--- config.mk ---
export PLATFORM = asap7
export DESIGN_NAME = rpn_stack_calculator_flat
export DESIGN_NICKNAME = d
export VERILOG_FILES = /design/src/rtl/rpn_stack_calculator_if.sv /design/src/rtl/rpn_stack_calculator.sv /design/src/flat_wrapper.sv
export SDC_FILE = /design/constraint.sdc
export NUM_CORES = 1
export LEC_CHECK = 0
export BUFFER_PORTS_ARGS = -buffer_cell BUFx2_ASAP7_75t_R
export CORE_ASPECT_RATIO = 1.1
export CORE_UTILIZATION = 55
export CORNER = TC
export CTS_CLUSTER_DIAMETER = 5
export DETAILED_ROUTE_END_ITERATION = 7
export GPL_TIMING_DRIVEN = 0
export PLACE_DENSITY = 0.82
export SYNTH_ARGS = -nofsm -noshare
export SYNTH_HDL_FRONTEND = slang
export SYNTH_SLANG_ARGS = --single-unit
--- constraint.sdc ---
# times in ps, capacitances in fF
create_clock -name clk -period 420 [get_ports clk]
set_input_delay 21 -clock clk [delete_from_list [all_inputs] [get_ports clk]]
set_output_delay 21 -clock clk [all_outputs]
set_load 1 [all_outputs]
--- src/rtl/rpn_stack_calculator_if.sv ---
// Command channel for the RPN stack calculator.
// Carries cmd_valid/cmd_ready handshake, cmd_op and cmd_data.
interface rpn_stack_calculator_if #(
  parameter int DATA_WIDTH = 8
);
  logic                  cmd_valid;
  logic                  cmd_ready;
  logic [2:0]            cmd_op;
  logic [DATA_WIDTH-1:0] cmd_data;

  modport master (
    output cmd_valid,
    output cmd_op,
    output cmd_data,
    input  cmd_ready
  );

  modport slave (
    input  cmd_valid,
    input  cmd_op,
    input  cmd_data,
    output cmd_ready
  );
endinterface

--- src/rtl/rpn_stack_calculator.sv ---
// RPN stack calculator: PUSH/ADD/SUB/AND/OR/XOR/DUP/CLEAR on a LIFO.
// Ports: clk, rst_n, cmd (if slave), top, depth, done, carry, err_*.
module rpn_stack_calculator #(
  parameter int DATA_WIDTH  = 8,
  parameter int STACK_DEPTH = 16
) (
  input  logic                           clk,
  input  logic                           rst_n,
  rpn_stack_calculator_if.slave          cmd,
  output logic [DATA_WIDTH-1:0]          top,
  output logic [$clog2(STACK_DEPTH):0]   depth,
  output logic                           done,
  output logic                           carry,
  output logic                           err_underflow,
  output logic                           err_overflow
);

  localparam int AW = $clog2(STACK_DEPTH);

  localparam logic [2:0] OP_PUSH  = 3'b000;
  localparam logic [2:0] OP_ADD   = 3'b001;
  localparam logic [2:0] OP_SUB   = 3'b010;
  localparam logic [2:0] OP_AND   = 3'b011;
  localparam logic [2:0] OP_OR    = 3'b100;
  localparam logic [2:0] OP_XOR   = 3'b101;
  localparam logic [2:0] OP_DUP   = 3'b110;
  localparam logic [2:0] OP_CLEAR = 3'b111;

  localparam logic [AW:0]   SP_ONE  = (AW+1)'(1);
  localparam logic [AW:0]   SP_TWO  = (AW+1)'(2);
  localparam logic [AW:0]   SP_FULL = (AW+1)'(STACK_DEPTH);
  localparam logic [AW-1:0] IDX_ONE = AW'(1);

  typedef enum logic [2:0] {
    IDLE,
    POP_B,
    POP_A,
    EXEC,
    WRITE
  } state_t;

  state_t                state_q;
  state_t                state_d;

  logic [DATA_WIDTH-1:0] mem [STACK_DEPTH];
  logic [AW:0]           sp_q;
  logic [AW-1:0]         rd_idx;
  logic [DATA_WIDTH-1:0] rd_data;

  logic [2:0]            op_q;
  logic [DATA_WIDTH-1:0] a_q;
  logic [DATA_WIDTH-1:0] b_q;
  logic [DATA_WIDTH-1:0] r_q;
  logic                  done_q;

  logic                  accept;
  logic                  empty;
  logic                  full;
  logic                  is_unf;
  logic                  is_ovf;
  logic                  is_clr;

  logic [DATA_WIDTH:0]   sum;
  logic [DATA_WIDTH-1:0] alu_r;
  logic                  alu_c;

  // sp points at the next free slot; top lives one below it.
  assign rd_idx  = sp_q[AW-1:0] - IDX_ONE;
  assign rd_data = mem[rd_idx];
  assign empty   = (sp_q == '0);
  assign full    = (sp_q == SP_FULL);

  assign cmd.cmd_ready = (state_q == IDLE);
  assign accept        = cmd.cmd_valid && (state_q == IDLE);

  assign top   = empty ? '0 : rd_data;
  assign depth = sp_q;
  // Error/CLEAR completions stay in IDLE, so they use a registered pulse.
  assign done  = (state_q == WRITE) || done_q;

  assign sum = {1'b0, a_q} + {1'b0, b_q};

  always_comb begin
    alu_r = b_q;
    alu_c = carry;
    case (op_q)
      OP_ADD: begin
        alu_r = sum[DATA_WIDTH-1:0];
        alu_c = sum[DATA_WIDTH];
      end
      OP_SUB: begin
        alu_r = a_q - b_q;
        alu_c = (a_q < b_q);
      end
      OP_AND: alu_r = a_q & b_q;
      OP_OR:  alu_r = a_q | b_q;
      OP_XOR: alu_r = a_q ^ b_q;
      default: begin
        alu_r = b_q;
        alu_c = carry;
      end
    endcase
  end

  always_comb begin
    state_d = state_q;
    is_unf  = 1'b0;
    is_ovf  = 1'b0;
    is_clr  = 1'b0;
    case (state_q)
      IDLE: begin
        if (accept) begin
          case (cmd.cmd_op)
            OP_PUSH: begin
              if (full) is_ovf  = 1'b1;
              else      state_d = WRITE;
            end
            OP_DUP: begin
              if (empty)     is_unf  = 1'b1;
              else if (full) is_ovf  = 1'b1;
              else           state_d = POP_B;
            end
            OP_CLEAR: is_clr = 1'b1;
            default: begin
              if (sp_q < SP_TWO) is_unf  = 1'b1;
              else               state_d = POP_B;
            end
          endcase
        end
      end
      POP_B:   state_d = (op_q == OP_DUP) ? WRITE : POP_A;
      POP_A:   state_d = EXEC;
      EXEC:    state_d = WRITE;
      WRITE:   state_d = IDLE;
      default: state_d = IDLE;
    endcase
  end

  always_ff @(posedge clk or negedge rst_n) begin
    if (!rst_n) begin
      state_q       <= IDLE;
      sp_q          <= '0;
      op_q          <= OP_PUSH;
      a_q           <= '0;
      b_q           <= '0;
      r_q           <= '0;
      done_q        <= 1'b0;
      carry         <= 1'b0;
      err_underflow <= 1'b0;
      err_overflow  <= 1'b0;
    end else begin
      state_q <= state_d;
      done_q  <= is_unf || is_ovf || is_clr;
      if (accept) begin
        op_q <= cmd.cmd_op;
        r_q  <= cmd.cmd_data;
      end
      if (is_unf) err_underflow <= 1'b1;
      if (is_ovf) err_overflow  <= 1'b1;
      if (is_clr) begin
        sp_q          <= '0;
        carry         <= 1'b0;
        err_underflow <= 1'b0;
        err_overflow  <= 1'b0;
      end
      case (state_q)
        POP_B: begin
          b_q <= rd_data;
          // DUP peeks only; the copy is pushed back in WRITE.
          if (op_q == OP_DUP) r_q  <= rd_data;
          else                sp_q <= sp_q - SP_ONE;
        end
        POP_A: begin
          a_q  <= rd_data;
          sp_q <= sp_q - SP_ONE;
        end
        EXEC: begin
          r_q   <= alu_r;
          carry <= alu_c;
        end
        WRITE: sp_q <= sp_q + SP_ONE;
        default: ;
      endcase
    end
  end

  // Storage has no reset; depth=0 makes stale entries unreachable.
  always_ff @(posedge clk) begin
    if (state_q == WRITE) mem[sp_q[AW-1:0]] <= r_q;
  end

endmodule

--- src/flat_wrapper.sv ---
// flat-port wrapper written by rule: the top's interface ports become plain ports
module rpn_stack_calculator_flat 
#(
  parameter int DATA_WIDTH  = 8,
  parameter int STACK_DEPTH = 16
)
  (clk, rst_n, top, depth, done, carry, err_underflow, err_overflow, cmd_cmd_valid, cmd_cmd_op, cmd_cmd_data, cmd_cmd_ready);
  rpn_stack_calculator_if #(.DATA_WIDTH(DATA_WIDTH)) cmd_i ();
  input  logic clk;
  input  logic rst_n;
  output logic [DATA_WIDTH-1:0] top;
  output logic [$clog2(STACK_DEPTH):0] depth;
  output logic done;
  output logic carry;
  output logic err_underflow;
  output logic err_overflow;
  input wire logic [$bits(cmd_i.cmd_valid)-1:0] cmd_cmd_valid;
  input wire logic [$bits(cmd_i.cmd_op)-1:0] cmd_cmd_op;
  input wire logic [$bits(cmd_i.cmd_data)-1:0] cmd_cmd_data;
  output wire logic [$bits(cmd_i.cmd_ready)-1:0] cmd_cmd_ready;
  assign cmd_i.cmd_valid = cmd_cmd_valid;
  assign cmd_i.cmd_op = cmd_cmd_op;
  assign cmd_i.cmd_data = cmd_cmd_data;
  assign cmd_cmd_ready = cmd_i.cmd_ready;
  rpn_stack_calculator #(.DATA_WIDTH(DATA_WIDTH), .STACK_DEPTH(STACK_DEPTH)) u_core (.clk(clk), .rst_n(rst_n), .cmd(cmd_i), .top(top), .depth(depth), .done(done), .carry(carry), .err_underflow(err_underflow), .err_overflow(err_overflow));
endmodule
== After elaboration in Yosys (flattened, before gate mapping) ==
Memory sizes are Yosys's and may differ from the RTL's.
Cells that the tools add are included.
Widths: inputs -> output; s select.

* Add/subtract/negate cells: 5
* $lt $le $gt $ge: 2
* Equality and inequality tests: 20
* Mux-type cells: 38
* Bitwise logic cells: 3
* Reduce and logical (&&, ||, !) cells: 13

{| class="wikitable"
|+ Operators with widths
! kind !! count
|-
| $pmux 8 s5 || 1
|-
| $mux 8 || 3
|-
| $mux 1 || 19
|-
| $eq 3x3->1 const B || 6
|-
| $mux 3 || 6
|-
| $pmux 8 s2 || 1
|-
| $pmux 5 s3 || 1
|-
| $eq 3x2->1 const B || 4
|-
| $ne 3x3->1 const B || 4
|-
| $pmux 3 s4 || 1
|-
| $mux 5 || 2
|-
| $add 8x8->9 || 1
|-
| $pmux 3 s3 || 1
|-
| $and 8x8->8 || 1
|-
| $lt 8x8->1 || 1
|-
| $or 8x8->8 || 1
|-
| $sub 8x8->8 || 1
|-
| $xor 8x8->8 || 1
|-
| $eq 3x1->1 const B || 2
|-
| $logic_not 3->1 || 2
|-
| $pmux 1 s2 || 3
|-
| $reduce_and 6->1 || 1
|-
| $reduce_bool 2->1 || 3
|-
| $add 5x1->5 const B || 1
|-
| 12 further kinds || 14
|}

* Register bits: 39
* RAM bits: 128
* Input port bits: 14
* Output and inout port bits: 18
* Logic and storage cells: 92
* Memories: 1

{| class="wikitable"
|+ Memory list
! memory !! words !! bits a word !! read ports !! clocked after Yosys merged registers in !! write ports !! line !! source
|-
| u_core.mem || 16 || 8 || 1 || 0 || 1 || rpn_stack_calculator.sv:45 || <nowiki>logic [DATA_WIDTH-1:0] mem [STACK_DEPTH];</nowiki>
|}

== Depth between registers and ports, before layout ==
Gate-level depths: netlist of the first run.

* Word-level depth: 8
* Gate-level depth with buffers: 10
* Depth with buffers taken out: 9

== Least setup slack after synthesis of the first run ==
Ideal clock, no wire load.

* Path kind: reg2reg
* Start: register u_core.b_q[1]
* End: register u_core.r_q[6]
* Setup time: 8.5 ps
* Arrival time: 380.3 ps
* Data required time: 411.5 ps
* Slack: 31.2 ps
* Stages on the path, launching flop included: 11
* Period minus slack after synthesis: 388.8 ps
* Cells stage by stage: DFFASRHQNx1 -> BUFx2 -> INVx1 -> FAx1 -> MAJx2 -> MAJx2 -> MAJx2 -> MAJx2 -> XOR2x2 -> AO221x1 -> AO222x2

* Word-level cells in the longest chain between the ends: 3
* Elaborated cells between the ends (all ways): 4
* Those cells by class: add/sub (2); mux (2)

{| class="wikitable"
|+ Ends and longest elaborated chain
! item !! line !! source
|-
| start: declaration || rpn_stack_calculator.sv:52 || <nowiki>logic [DATA_WIDTH-1:0] b_q;</nowiki>
|-
| start signal: assignment || rpn_stack_calculator.sv:168 || <nowiki>b_q <= rd_data;</nowiki>
|-
| $sub 8x8->8 or $add 8x8->9 (tied branches) || rpn_stack_calculator.sv:92, rpn_stack_calculator.sv:81 ||
|-
| $pmux 8 s5 * || rpn_stack_calculator.sv:86 || <nowiki>case (op_q)</nowiki>
|-
| $pmux 8 s2 * || rpn_stack_calculator.sv:166 || <nowiki>case (state_q)</nowiki>
|-
| end signal: assignment || rpn_stack_calculator.sv:156 || <nowiki>r_q <= cmd.cmd_data;</nowiki>
|-
| end signal: assignment || rpn_stack_calculator.sv:170 || <nowiki>if (op_q == OP_DUP) r_q <= rd_data;</nowiki>
|-
| end signal: assignment || rpn_stack_calculator.sv:178 || <nowiki>r_q <= alu_r;</nowiki>
|-
| end: declaration || rpn_stack_calculator.sv:53 || <nowiki>logic [DATA_WIDTH-1:0] r_q;</nowiki>
|}

Every way passes the cells marked *; elsewhere a longest branch is shown, timed or not.
A chain may end at the register's enable or synchronous reset.

== Final worst setup path of the first run ==
* Start: register u_core.sp_q[1], in the netlist u_core.depth[1]
* End: output port top[4]

* Word-level cells in the longest chain between the ends: 3
* Elaborated cells between the ends (all ways): 4
* Those cells by class: add/sub (1); mux (1); reduce/logical (1); memory (1)

{| class="wikitable"
|+ Ends and longest elaborated chain
! item !! line !! source
|-
| start: declaration || rpn_stack_calculator.sv:46 || <nowiki>logic [AW:0] sp_q;</nowiki>
|-
| start signal: assignment || rpn_stack_calculator.sv:171 || <nowiki>else sp_q <= sp_q - SP_ONE;</nowiki>
|-
| start signal: assignment || rpn_stack_calculator.sv:175 || <nowiki>sp_q <= sp_q - SP_ONE;</nowiki>
|-
| start signal: assignment || rpn_stack_calculator.sv:181 || <nowiki>WRITE: sp_q <= sp_q + SP_ONE;</nowiki>
|-
| $sub 4x1->4 || rpn_stack_calculator.sv:68 || <nowiki>assign rd_idx = sp_q[AW-1:0] - IDX_ONE;</nowiki>
|-
| $mem_v2 16x8 || n/a ||
|-
| $mux 8 * || rpn_stack_calculator.sv:76 || <nowiki>assign top = empty ? '0 : rd_data;</nowiki>
|-
| end: declaration || flat_wrapper.sv:11 || <nowiki>output logic [DATA_WIDTH-1:0] top;</nowiki>
|}

Marked as above.

==> results.md, run 1 <==
- Max Buffers Root-to-Sink: 2
- Slew headroom: 41.12%
- Worst-Margin Slew: 188.4 ps
- Tmin final: 416.2 ps
- Max VDD drop: 0.008700 V
- Vias in the first global route: 9231
- Max-slew violations: 0
- DR vias/cell: 7.724
- WHS: 3.595 ps
- Xor and xnor area share after synthesis: 1.981%
- Area grow syn2layout: 14.26%
- Largest net degree at the start of global routing: 40
- Post-synthesis compound-gate area fraction: 28.56%
- Syn Inst Count: 1061
- Row count: 61
- Final GP Congestion: 0.6205
- Most used DFF post-synth: DFFHQNx1
- Leak: 0.1403 uW
- Post-DRT Antenna Nets: 0
- First-pass GRT wire length: 4866 um
- Insertion delay to the later sink of the worst-skew pair: 87 ps
- Placed Area: 145.1 um^2
- Cell Area, Synth: 137.7 um^2
- Warnings, synthesis: 1
- Yosys cell types: 44
- Drt pass-1 iters: 4
- CTS tree: built
- Total power: 3509 uW
- Pwr Density: 22310 mW/mm^2
- Worst EP required: 399 ps
- Die W: 17.08 um
- Setup crit end kind: output port
- Share of the synthesized area in the top cell type: 27.11%
- Skew final: 6.538 ps
- Post-Layout Inst Area: 157.3 um^2
- R2R depth: 10
- Place WS: 9.473 ps
- Core area: 247.2 um^2
- Run status: complete, no violations
- Adder-Cell Fraction of Synth Area: 1.059%
- Dpl cells: 1252
- FMAX: 2.403 GHz
- Die height: 18.59 um
- Largest area contributor in the netlist: DFFHQNx1
- Post-DR wirelength/cell: 2.372 um
- Simple-Gate Fraction of Synth Area: 22.37%
- Initial Utilization: 55.68%
- Post-synthesis sequential area ratio: 37.85%
- Crit Path Max Fanout: 7
- Congestion Overflow GR: 0
- Htree depth: 4
- Final worst-path cycle share: 99.10%
- Nets: 1214
- Synth area leaders: DFFHQNx1, DFFASRHQNx1, NAND2x1
- DR vias: 10300
- Die area: 317.6 um^2
- Max-Cap Viols: 0
- Largest family of logic cells by synthesized area: compound AO/OA/AOI/OAI gates
- Hold crit path type: primary input to flip-flop
- Port buffer count: 31
- Routed wire length: 3162 um
- Commonest cells in the netlist: DFFHQNx1, NAND2x1, AND2x2, OA21x2, AOI21x1
- Final setup viols: 0
- Fraction of layout instances using a drive strength above 1: 42.03%
- CTS Root Cell: BUFx4
- Hold Fails Final Rpt: 0
- Unrepaired setup endpoints after global routing: true
- I/O pins: 32
- FFs w/ async S/R, synth: 23.35%
- ANT cells: 0
- Avg Cell Area, Syn: 0.1297 um^2
- Hold path depth: 4
- Signal arrival time at the worst endpoint: 395 ps
- DP HPWL: 2276 um
- Worst-path clk slew: 17 ps
- Fillcell total: 1214
- Seq cells post-synth: 167
- Initial drt markers: 184
- All-layer global routing usage: 12.11%
- Worst setup margin: 3.783 ps
- TritonCTS Buffers: 17
- Fin cells: 1333
- Clk sink count: 167
- Startpoint Class: flip-flop
- Count leader, synth: DFFHQNx1
- Critical path class: flip-flop to output port
- Drt drc: 0
-- metrics by stage --
step	util [%]	TNS [ps]
3_3_place_gp	58.70	0
5_1_grt	63.62	-19.11
6_report	63.62	0
2_1_floorplan	-	0
4_1_cts	63.04	0
3_5_place_dp	58.70	0
-- flip-flops by register name (all words and copies together) (netlist names) --
signal                cells
u_core.mem              128
u_core.op_q               3
u_core.state_q            3
u_core.r_q                8
u_core.carry              1
u_core.depth              5
u_core.a_q                8
u_core.err_overflow       1
u_core.b_q                8
u_core.done_q             1
u_core.err_underflow      1
-- layout make-up --
cell class	instances	area, um^2	share of cell area (%)
timing repair buffer	80	6.474	4.116
tie	39	1.706	1.085
sequential	167	52.11	33.13
buffer	93	8.471	5.386
clock buffer	23	5.118	3.254
inverter	86	3.893	2.475
multi-input combinational	714	74.69	47.49
clock inverter	9	1.268	0.8065
tap	122	3.558	2.262
-- power breakdown --
group          total (uW)  switching [uW]  internal, uW  leakage, uW
combinational        2080            1030          1050       0.0964
sequential            968             140           828       0.0350
clock                 461             193           268      0.00879
total                3510            1360          2150        0.140
-- cell families after synthesis --
| group | Yosys count |
|---|---|
| compound gates | 343 |
| xor+xnor | 17 |
| fa+ha+maj | 10 |
| buf+inv | 179 |
| flops | 167 |
| other cells | 1 |
| simple gates | 344 |
-- per-layer routing --
layer,wire length [um],GRT usage [%],up-vias
M1,-,-,3854
M2,1037,27.28,5601
M3,1658,26.02,758
M4,379,2.512,83
M5,86,2.911,0
M6,0,0,0
M7,0,0,-
-- worst max-delay path: stages (launching register included) --
cell and delay, ps:
DFFASRHQNx1 65, BUFx6f 26, AND3x4 30, XNOR2x2 40, BUFx6f 21, OR3x1 31
AND3x1 21, AO21x2 32, AND2x2 23, BUFx3 18
-- timing repair --
item / in CTS / in global routing
setup endpoints to repair: 8 / 9
pin swaps: 7 / 9
setup buffers: 14 / 5
endpoints found under the hold margin: 55 / 0
resized for setup: 29 / 22
gates cloned: 0 / 1
hold buffers: 29 / 0
-- layout by cell type, fill, tap and decap left out, types with 17 or more instances in the layout --
cell,instances
INVx1,79
AND2x2,99
OA211x2,47
BUFx10,17
TIEHIx1,39
OAI22x1,21
BUFx3,29
DFFHQNx1,128
DFFASRHQNx1,39
AND3x1,27
OA21x2,90
OR3x1,38
AO21x1,39
AOI21x1,87
NAND2x1,125
BUFx2,121
-- worst paths after layout --
path / start / to / slack, ps
max in group asynchronous: rst_n / u_core.a_q[2] / 358
min in group asynchronous: rst_n / u_core.carry / 6
worst max register to register: u_core.b_q[1] / u_core.r_q[6] / 22
worst max-delay path: u_core.depth[1] / top[4] / 4
worst min-delay path: cmd_cmd_data[4] / u_core.r_q[4] / 4
worst min register to register: u_core.mem[5][5] / u_core.mem[5][5] / 54
Power figures use the tool's default switching activity.
==> inputs of run 2 (changes only) <==
--- a/config.mk
+++ b/config.mk
@@ -5,14 +5,14 @@
 export SDC_FILE = /design/constraint.sdc
 export NUM_CORES = 1
 export LEC_CHECK = 0
-export BUFFER_PORTS_ARGS = -buffer_cell BUFx2_ASAP7_75t_R
 export CORE_ASPECT_RATIO = 1.1
 export CORE_UTILIZATION = 55
 export CORNER = TC
 export CTS_CLUSTER_DIAMETER = 5
 export DETAILED_ROUTE_END_ITERATION = 7
+export DONT_BUFFER_PORTS = 1
 export GPL_TIMING_DRIVEN = 0
-export PLACE_DENSITY = 0.82
+export PLACE_DENSITY = 0.81
 export SYNTH_ARGS = -nofsm -noshare
 export SYNTH_HDL_FRONTEND = slang
 export SYNTH_SLANG_ARGS = --single-unit
==> results.md, run 2 (synthesis gave the netlist of run 1 again) <==
- Hold Fails Final Rpt: 2
- Vias in the first global route: 9115
- ANT cells: 0
- Run status: complete, but fails checks
- Final worst-path cycle share: 99.30%
- Post-DR wirelength/cell: 2.384 um
- Unrepaired setup endpoints after global routing: true
- Drt pass-1 iters: 4
- I/O pins: 32
- Skew final: 7.305 ps
- DP HPWL: 2274 um
- Pwr Density: 22030 mW/mm^2
- Die height: 18.59 um
- Tmin final: 417.1 ps
- Final setup viols: 0
- Flop2flop setup slack: 18 ps
- Initial Utilization: 55.68%
- Htree depth: 4
- Placed Area: 142.9 um^2
- Most frequent cells in the layout: DFFHQNx1, NAND2x1, BUFx2
- TritonCTS Buffers: 17
- Critical path class: flip-flop to output port
- Hold crit path type: primary input to asynchronous set/reset pin
- DR vias: 10250
- Post-DRT Antenna Nets: 0
- FMAX: 2.398 GHz
- DR vias/cell: 7.800
- Max Buffers Root-to-Sink: 2
- Row count: 61
- R2R depth: 10
- Leak: 0.1381 uW
- Max reg flops: 128
- Setup crit end kind: output port
- Drt drc: 0
- Most common cell after layout, fill and taps aside: DFFHQNx1
- Crit Path Max Fanout: 4
- All-layer global routing usage: 12.11%
- Fin cells: 1314
- First-pass GRT wire length: 4831 um
- Dpl cells: 1221
- Max-Cap Viols: 0
- Worst EP required: 399 ps
- CTS tree: built
- Post-Layout Inst Area: 155.8 um^2
- Insertion delay to the later sink of the worst-skew pair: 88 ps
- Max VDD drop: 0.008103 V
- Clk sink count: 167
- Largest net degree at the start of global routing: 40
- Nets: 1195
- Area grow syn2layout: 13.18%
- Routed wire length: 3132 um
- Worst-path clk slew: 19 ps
- Violated checks: negative hold slack
- Startpoint Class: flip-flop
- WHS: -0.2007 ps
- Die W: 17.08 um
- Core area: 247.2 um^2
- Max-slew violations: 0
- Fraction of layout instances using a drive strength above 1: 40.86%
- Congestion Overflow GR: 0
- CTS Root Cell: BUFx4
- Die area: 317.6 um^2
- Port buffer count: 0
- Slew headroom: 38.71%
- Worst-Margin Slew: 196.1 ps
- Signal arrival time at the worst endpoint: 396 ps
- Initial drt markers: 286
- Final GP Congestion: 0.6400
-- run 2: per-layer routing --
layer | share of wire [%] | wire length, um | vias to the layer above | global-route usage [%]
M2 | 34 | 1058 | 5607 | 27.08
M7 | 0 | 0 | - | 0
M3 | 52 | 1627 | 733 | 25.78
M6 | 0 | 0 | 0 | 0
M1 | - | - | 3816 | -
M4 | 12 | 362 | 93 | 2.939
M5 | 2.7 | 83 | 0 | 3.103
-- run 2: path summary, 6_finish.rpt --
| check | from | endpoint |
|---|---|---|
| max | u_core.depth[0] | top[4] |
| min | rst_n | u_core.carry |
| max reg2reg | u_core.b_q[1] | u_core.r_q[6] |
| min reg2reg | u_core.mem[5][5] | u_core.mem[5][5] |
| max in group asynchronous | rst_n | u_core.b_q[4] |
| min in group clk | cmd_cmd_op[0] | u_core.state_q[0] |
-- run 2: worst max-delay path, stage by stage (launching register included) --
cell and delay [ps]:
DFFASRHQNx1 78, AND3x2 46, XNOR2x2 44, BUFx6f 22, OR3x1 28, AND3x1 22
AO21x1 36, AND2x2 29
-- run 2: cell type report --
type / instances / area [um^2]
Clock inverter: 11 / 2.143
Sequential cell: 167 / 52.11
Fill cell: 1202 / 91.45
Inverter: 86 / 3.893
Tie cell: 39 / 1.706
Multi-Input combinational cell: 714 / 74.55
Buffer: 92 / 7.713
Clock buffer: 21 / 5.118
Tap cell: 122 / 3.558
Timing Repair Buffer: 62 / 5.016
-- run 2: where the power goes --
group	total, uW	switching (uW)	internal, uW
sequential	969	142	826
clock	494	213	281
combinational	1970	1010	961
total	3430	1360	2070
-- run 2: through the flow --
step                      hold slack, ps  utilization, %  setup WS, ps  power (uW)  TNS, ps
after floorplan                  -0.1627               -         31.18        2548        0
after global placement            0.6881           57.79         9.370        2792        0
after detailed placement          0.7890           57.79         7.846        2809        0
after CTS                         0.1378           62.55        0.3207        3382        0
after global routing               1.873           63.01        -5.198        3523   -13.59
final                            -0.2007           63.01         2.940        3432        0
-- run 2: timing repair --
item / 4_1_cts / 5_1_grt
gates resized for setup: 14 / 11
endpoints found under the hold margin: 57 / 3
setup buffers: 6 / 8
hold buffers: 45 / 3
pin swaps: 3 / 3
cloned: 0 / 0
endpoints found under the setup margin: 8 / 10
